===== src/rtl/hssi_rst_seq.sv =====
// Per-channel HSSI reset sequencer: min-width active-low IP resets, ack handshake, sticky timeouts.
// Define HSSI_RST_SEQ_ACK_SYNC_EN to pass every IP ack_n through a 2-flop synchronizer.
module hssi_rst_seq #(
    parameter int unsigned NUM_CHANNELS = 16,
    parameter int unsigned MIN_ASSERT   = 8,
    parameter int unsigned ACK_TIMEOUT  = 1024
) (
    input  logic                    clk,
    input  logic                    rst,
    input  logic                    i_cold_rst_req,
    output logic                    o_cold_rst_ack,
    output logic                    o_ip_cold_rst_n,
    input  logic                    i_ip_cold_rst_ack_n,
    input  logic [NUM_CHANNELS-1:0] i_tx_rst_req,
    input  logic [NUM_CHANNELS-1:0] i_rx_rst_req,
    output logic [NUM_CHANNELS-1:0] o_ip_tx_rst_n,
    output logic [NUM_CHANNELS-1:0] o_ip_rx_rst_n,
    input  logic [NUM_CHANNELS-1:0] i_ip_tx_rst_ack_n,
    input  logic [NUM_CHANNELS-1:0] i_ip_rx_rst_ack_n,
    output logic [NUM_CHANNELS-1:0] o_tx_rst_ack,
    output logic [NUM_CHANNELS-1:0] o_rx_rst_ack,
    output logic [NUM_CHANNELS-1:0] o_tx_timeout,
    output logic [NUM_CHANNELS-1:0] o_rx_timeout
);

    localparam int unsigned NumSeq  = 2 * NUM_CHANNELS + 1;
    localparam int unsigned ColdIdx = 2 * NUM_CHANNELS;
    localparam int unsigned AsrtW   = $clog2(MIN_ASSERT + 1);
    localparam int unsigned TmoW    = $clog2(ACK_TIMEOUT + 1);

    localparam logic [AsrtW-1:0] AsrtLast = AsrtW'(MIN_ASSERT - 1);
    localparam logic [TmoW-1:0]  TmoHit   = TmoW'(ACK_TIMEOUT - 1);
    localparam logic [TmoW-1:0]  TmoMax   = TmoW'(ACK_TIMEOUT);

    typedef enum logic [2:0] {
        StIdle,
        StAssert,
        StWaitAck,
        StHold,
        StRelease
    } seq_state_e;

    // Lane order: TX lanes, then RX lanes, then the cold lane on top.
    logic [NumSeq-1:0] lane_req;
    logic [NumSeq-1:0] lane_ack_n;
    logic [NumSeq-1:0] lane_rst_n;
    logic [NumSeq-1:0] lane_ack;
    logic [NumSeq-1:0] lane_tmo;
    logic              cold_idle;
    logic              chan_block;
    logic              unused_cold_tmo;

    assign lane_req   = {i_cold_rst_req, i_rx_rst_req, i_tx_rst_req};
    assign lane_ack_n = {i_ip_cold_rst_ack_n, i_ip_rx_rst_ack_n, i_ip_tx_rst_ack_n};

    // The raw cold request also blocks, so a channel request rising with it never starts.
    assign chan_block = ~cold_idle | i_cold_rst_req;

    for (genvar g = 0; g < NumSeq; g++) begin : g_seq
        localparam bit IsCold = (g == ColdIdx);

        seq_state_e       state_q, state_d;
        logic [AsrtW-1:0] a_cnt_q, a_cnt_d;
        logic [TmoW-1:0]  t_cnt_q, t_cnt_d, t_cnt_inc;
        logic             rst_n_q, rst_n_d;
        logic             ack_q, ack_d;
        logic             tmo_q, tmo_d;
        logic             ack_s;
        logic             t_hit;
        logic             force_idle;
        logic             req;

`ifdef HSSI_RST_SEQ_ACK_SYNC_EN
        logic [1:0] sync_q;

        always_ff @(posedge clk or posedge rst) begin
            if (rst) begin
                sync_q <= 2'b11;
            end else begin
                sync_q <= {sync_q[0], lane_ack_n[g]};
            end
        end

        assign ack_s = ~sync_q[1];
`else
        assign ack_s = ~lane_ack_n[g];
`endif

        assign req        = lane_req[g];
        assign force_idle = IsCold ? 1'b0 : chan_block;
        assign t_hit      = (t_cnt_q == TmoHit);
        assign t_cnt_inc  = (t_cnt_q == TmoMax) ? t_cnt_q : t_cnt_q + 1'b1;

        always_comb begin
            state_d = state_q;
            a_cnt_d = a_cnt_q;
            t_cnt_d = t_cnt_q;
            tmo_d   = tmo_q;
            if (force_idle) begin
                // Sticky timeout survives a cold-reset preemption.
                state_d = StIdle;
                a_cnt_d = '0;
                t_cnt_d = '0;
            end else begin
                unique case (state_q)
                    StIdle: begin
                        if (req) begin
                            state_d = StAssert;
                            a_cnt_d = '0;
                            tmo_d   = 1'b0;
                        end
                    end
                    StAssert: begin
                        if (a_cnt_q == AsrtLast) begin
                            state_d = StWaitAck;
                            t_cnt_d = '0;
                        end else begin
                            a_cnt_d = a_cnt_q + 1'b1;
                        end
                    end
                    StWaitAck: begin
                        if (ack_s || t_hit) begin
                            tmo_d = tmo_q | ~ack_s;
                            if (req) begin
                                state_d = StHold;
                            end else begin
                                state_d = StRelease;
                                t_cnt_d = '0;
                            end
                        end else begin
                            t_cnt_d = t_cnt_inc;
                        end
                    end
                    StHold: begin
                        if (!req) begin
                            state_d = StRelease;
                            t_cnt_d = '0;
                        end
                    end
                    StRelease: begin
                        if (!ack_s || t_hit) begin
                            tmo_d   = tmo_q | ack_s;
                            state_d = StIdle;
                            t_cnt_d = '0;
                        end else begin
                            t_cnt_d = t_cnt_inc;
                        end
                    end
                    default: begin
                        state_d = StIdle;
                    end
                endcase
            end
            rst_n_d = (state_d == StIdle) || (state_d == StRelease);
            ack_d   = (state_d == StHold) || (state_d == StRelease);
        end

        always_ff @(posedge clk or posedge rst) begin
            if (rst) begin
                state_q <= StIdle;
                a_cnt_q <= '0;
                t_cnt_q <= '0;
                rst_n_q <= 1'b1;
                ack_q   <= 1'b0;
                tmo_q   <= 1'b0;
            end else begin
                state_q <= state_d;
                a_cnt_q <= a_cnt_d;
                t_cnt_q <= t_cnt_d;
                rst_n_q <= rst_n_d;
                ack_q   <= ack_d;
                tmo_q   <= tmo_d;
            end
        end

        assign lane_rst_n[g] = rst_n_q;
        assign lane_ack[g]   = ack_q;
        assign lane_tmo[g]   = tmo_q;

        if (IsCold) begin : g_cold
            assign cold_idle = (state_q == StIdle);
        end
    end

    assign o_ip_tx_rst_n   = lane_rst_n[NUM_CHANNELS-1:0];
    assign o_ip_rx_rst_n   = lane_rst_n[ColdIdx-1:NUM_CHANNELS];
    assign o_ip_cold_rst_n = lane_rst_n[ColdIdx];
    assign o_tx_rst_ack    = lane_ack[NUM_CHANNELS-1:0];
    assign o_rx_rst_ack    = lane_ack[ColdIdx-1:NUM_CHANNELS];
    assign o_cold_rst_ack  = lane_ack[ColdIdx];
    assign o_tx_timeout    = lane_tmo[NUM_CHANNELS-1:0];
    assign o_rx_timeout    = lane_tmo[ColdIdx-1:NUM_CHANNELS];

    // The cold lane has no timeout port.
    assign unused_cold_tmo = lane_tmo[ColdIdx];

endmodule


===== config.mk =====
export PLATFORM = asap7
export DESIGN_NAME = hssi_rst_seq
export DESIGN_NICKNAME = d
export VERILOG_FILES = /design/src/rtl/hssi_rst_seq.sv
export SDC_FILE = /design/constraint.sdc
export NUM_CORES = 2
export LEC_CHECK = 0
export BUFFER_PORTS_ARGS = -buffer_cell BUFx2_ASAP7_75t_R
export CAP_MARGIN = 0
export CORE_UTILIZATION = 55
export CORNER = BC
export DETAILED_ROUTE_END_ITERATION = 12
export GPL_TIMING_DRIVEN = 0
export PLACE_DENSITY = 0.84
export SLEW_MARGIN = 15
export SYNTH_ARGS = -nofsm -noshare
export SYNTH_HDL_FRONTEND = slang
export SYNTH_SLANG_ARGS = --single-unit

===== constraint.sdc =====
# times in ps, capacitances in fF
create_clock -name clk -period 4720 [get_ports clk]
set_input_delay 472 -clock clk [delete_from_list [all_inputs] [get_ports clk]]
set_output_delay 472 -clock clk [all_outputs]
set_load 2 [all_outputs]

Word-level counts from Yosys, hierarchy flattened. Index checks and enable logic that the tools add are counted.

Register bits: 692. Output and inout port bits: 98. Word-level logic and storage cells: 2001.

Add/sub/neg operators: 66. Equal/unequal tests: 492. Mux-type cells: 752. Bitwise logic cells: 100. Reductions and logical operators: 394.

Operators with widths (count): two-way mux 11 bit (197); one-hot mux 11 bit (4 select lines) (33); two-way mux 3 bit (230); one-hot mux 3 bit (5 select lines) (33); two-way mux 4 bit (98); adder 11 x 1 -> 11 bit (second input constant) (33); equality test 11 x 10 -> 1 bit (second input constant) (33); equality test 11 bit (second input constant) (33); equality test 3 x 2 -> 1 bit (second input constant) (99); inequality test 3 bit (second input constant) (96); one-hot mux 4 bit (2 select lines) (33); equality test 3 bit (second input constant) (66); zero test 3 bit (66); inequality test 2 bit (second input constant) (99); nonzero test 3 bit (64); AND reduction 5 bit (32); nonzero test 5 bit (32); adder 4 x 1 -> 4 bit (second input constant) (33); equality test 4 x 3 -> 1 bit (second input constant) (33); logical OR 1 bit (132); equality test 3 x 1 -> 1 bit (second input constant) (33); AND reduction 3 bit (33); two-way mux 1 bit (96); one-hot mux 1 bit (3 select lines) (32); other kinds (5) (135).

Depth between registers and ports, before layout.
Word-level depth: 7. Gate-level depth with buffers: 9. Gate-level depth less buffers: 6.

Worst setup path after synthesis. Ideal clock, no wire load.

Kind: input-to-reg. Start: input i_cold_rst_req. End: register g_seq[7].t_cnt_q[5]. Library setup time: 14.7 ps. Arrival: 632.2 ps. Path slack: 4073.1 ps. Stages on the path: 7. Cell sequence: INVx1 AND3x1 BUFx3 BUFx2 BUFx2 BUFx3 OA21x2.

Cells in the longest elaborated chain, start to end: 3. Elaborated cells on any way between the ends: 5.

RTL lines: start, declared (RTL line 10) `input logic i_cold_rst_req,`; bitwise OR 1 bit (*) (RTL line 57) `assign chan_block = ~cold_idle | i_cold_rst_req;`; inequality test 3 bit (no line) / nonzero test 5 bit (equally long branches); AND reduction 2 bit (no line); end signal, assigned (RTL line 169) `t_cnt_q <= t_cnt_d;`; end, declared (RTL line 64) `logic [TmoW-1:0] t_cnt_q, t_cnt_d, t_cnt_inc;`.

Mark *: on every way between the ends. The rest lies on a longest branch, timed or not. A chain may end at the register's enable or synchronous reset.

Final worst setup path.
Start: input i_cold_rst_req. End: register g_seq[27].state_q[0].

Cells in the longest elaborated chain, start to end: 2.

RTL lines: bitwise OR 1 bit (RTL line 57); two-way mux 3 bit (RTL line 99) `if (force_idle) begin`; named net g_seq[27].state_d[0] (RTL line 62) `seq_state_e state_q, state_d;`; end signal, assigned (RTL line 160) `state_q <= StIdle;`; end signal, assigned (RTL line 167) `state_q <= state_d;`; end, declared (RTL line 62).

The timed path passes the listed nets, and every way through them passes these cells.

==> results_dict.tcl <==
set metrics [dict create \
    port_buffers 165 \
    synth_xor_area_share_pct 1.149 \
    cts_inserted_buffers 39 \
    most-common-layout-cells "INVx1 (711), DFFASRHQNx1 (692), TIEHIx1 (692)" \
    gp_congestion 0.6038 \
    synth_comb_area_leader "simple AND/OR/NAND/NOR gates" \
    ys_warn_count 1 \
    status "finished, final reports clean" \
    period_minus_slack_ps 728.2 \
    drc 0 \
    startpoint_type "input pin" \
    coreArea_sq_mm 0.001181 \
    dr_wl_m4_mm 2.457 \
    rsz0062_at_grt "no" \
    final_core_util_pct 61.60 \
    m2Wirelength_mm 4.999 \
    crit_type "input pin to flip-flop" \
    cp.arrival_ps 787 \
    grt_max_degree 54 \
    synth_cell_types 43 \
    cts_tree "done" \
    dr.pass1.iters 7 \
    cp_slowest_cell "AND3x1" \
    worst_pin_slew_ps 116.0 \
    fin_setup_tns_ps 0 \
    netlist.area_leader.share_pct 40.00 \
    cap_violations 0 \
    die_h_um 36.53 \
    layout.nets 6038 \
    min-delay-start "g_seq[17].a_cnt_q[3]" \
    dieArea_sq_mm 0.001335 \
    pre_cts_ws_ps 3919 \
    clkLatencyLatePin_ps 78 \
    grt_pass1_wl_mm 23.87 \
    power_density_mw_per_mm2 688.9 \
    crit_fanout 10 \
    final_cells 6314 \
    critPathMaxStageDelay_ps 52 \
    top_layer "M6" \
    routed_via_density 8.284 \
    vias 52300 \
    start_util_pct 55.52 \
    cts.htree.levels 2 \
    netlist_area_sq_um 655.9 \
    clkTransAtPathRegs_ps 15 \
    row_count 127 \
    grt_use_total_pct 13.76 \
    synth_compound_area_share_pct 24.23 \
    critPathLaunch "i_cold_rst_req" \
    cts.sinks 692 \
    max_slew_margin_pct 63.75 \
    yosys-top-cells-area "DFFASRHQNx1 (40%), AO21x1 (6.5%), INVx1 (4.7%)" \
    cp.buffers_inverters 6 \
    dp_cells 6247 \
    setup_violations 0 \
    drive_above_1_share_pct 23.05 \
    clock.fmax_mhz 1373 \
    cp-end-kind "flip-flop" \
    dpl.hpwl_mm 11.24 \
    fp.dieW_um 36.53 \
    fillers 6073 \
    synth_seq_area_share_pct 40.00 \
    ys.flop_type "DFFASRHQNx1" \
    wl_m3_mm 7.924 \
    yosys.area_share.simple_pct 26.42 \
    synth_top_cell_by_area "DFFASRHQNx1" \
    layout_commonest_cell "INVx1" \
    overflow 0 \
    fin_hold_ws_ps 36.11 \
    path_delay_family "buffers and inverters" \
    postCtsSetupBuffers 0 \
    finalClockSkew_ps 8.251 \
    holdBufCountCts 0 \
    cts_resized 0 \
    ys_seq_elements 692 \
    slew_viol_final 0 \
    timing.rr.start "g_seq[32].state_q[0]" \
    ios 166 \
    crit_required_ps 4779 \
    wirelength_mm 15.88 \
    p_leak_nw 384.9 \
    hold_viol_final 0 \
    setup_slack_ps 3992 \
    diodes 0 \
    syn2layout_area_growth_pct 10.96 \
    antenna_left 0 \
    synthAdderAreaFrac_pct 0 \
    fin_crit_sh_pct 15.43 \
    cts-root-buf "BUFx8" \
    drtIter0Drc 1671 \
    syn_inst 5059 \
    syn_avg_cell_area_sq_um 0.1296 \
    grt_pass1_vias 44600 \
    vdd_ir_drop_max_mv 0.4303 \
    wl_per_cell_um 2.514 \
    cts_buffer_depth 3 \
    timing.critical_path.mode_cell "BUFx2" \
    path_cells "BUFx2 > INVx1 > AND3x1 > BUFx3 > BUFx2 > BUFx2 > BUFx2 > AND2x2" \
    min_path_type "flip-flop to flip-flop" \
    async_reset_ff_share_pct 100.0 \
]
==> Yosys cell counts (all sizes together) (60+ instances only) <==
cell type,n
AND2,226
AND3,287
AND4,154
AND5,60
AO21,487
AO32,109
AOI21,153
BUF,302
DFFASRHQN,692
INV,712
NAND2,243
NOR2,246
OA21,278
OA211,110
OAI21,110
OR2,130
OR3,297
OR4,113
==> worst reg2reg max path, delay by kind of cell (launching register included) <==
kind                   cells  stage delay, ps
flip-flops                 1              39
AND/OR/NAND/NOR            1              25
AO/OA/AOI/OAI              1              36
buffers and inverters      7             252
==> final timing paths <==
kind | to | cells past startpoint | slack, ps
worst max-delay path | g_seq[27].state_q[0] | 8 | 3992
min in group asynchronous | g_seq[30].ack_q | 2 | 402
worst min register to register | g_seq[17].a_cnt_q[3] | 1 | 36
max in group asynchronous | o_ip_cold_rst_n | 7 | 4045
worst min-delay path | g_seq[17].a_cnt_q[3] | 1 | 36
worst max register to register | g_seq[18].t_cnt_q[7] | 9 | 4350
==> per-stage QoR <==
step           instance area [sq um]  power, mW
3_5_place_dp                   711.9     0.3319
3_3_place_gp                   707.4     0.3308
2_1_floorplan                  686.1     0.2818
5_1_grt                        727.7     0.5138
4_1_cts                        727.7     0.5000
6_report                       727.7     0.5013
==> layout make-up <==
type                            count  area [sq um]  area share (%)
Inverter                          712         31.17           4.283
Clock buffer                       58         15.03           2.066
Tap cell                          318         9.273           1.274
Clock inverter                      9        0.8165          0.1122
Sequential cell                   692         262.3           36.05
Buffer                            302         22.57           3.101
Timing Repair Buffer              179         16.52           2.270
Tie cell                          692         30.27           4.159
Multi-Input combinational cell   3352         339.8           46.69
==> metal layers <==
metal / global-route usage, % / up-vias
M3: 28.45 / 4376
M2: 32.68 / 28740
M4: 3.445 / 331
M5: 2.834 / 20
M6: 0 / 0
M1: - / 18830
M7: 0 / -
==> logic make-up after synthesis <==
family,count (synthesis)
compound gates,1451
xor+xnor,47
buf+inv,1014
flops,692
other cells,1
simple gates,1854
==> power by group <==
| part | internal [mW] | switching (mW) | total [mW] |
|---|---|---|---|
| registers | 0.142 | 0.00859 | 0.151 |
| clock network | 0.0899 | 0.0805 | 0.170 |
| logic | 0.0596 | 0.120 | 0.180 |
| total | 0.292 | 0.209 | 0.501 |
==> registers in the layout, indices dropped and copies added, names as in the netlist <==
| register | count |
|---|---|
| g_seq.a_cnt_q | 132 |
| g_seq.ack_q | 32 |
| g_seq.rst_n_q | 32 |
| g_seq.state_q | 99 |
| g_seq.t_cnt_q | 363 |
| g_seq.tmo_q | 32 |
| o_cold_rst_ack | 1 |
| o_ip_cold_rst_n | 1 |
Power figures use the tool's default switching activity.
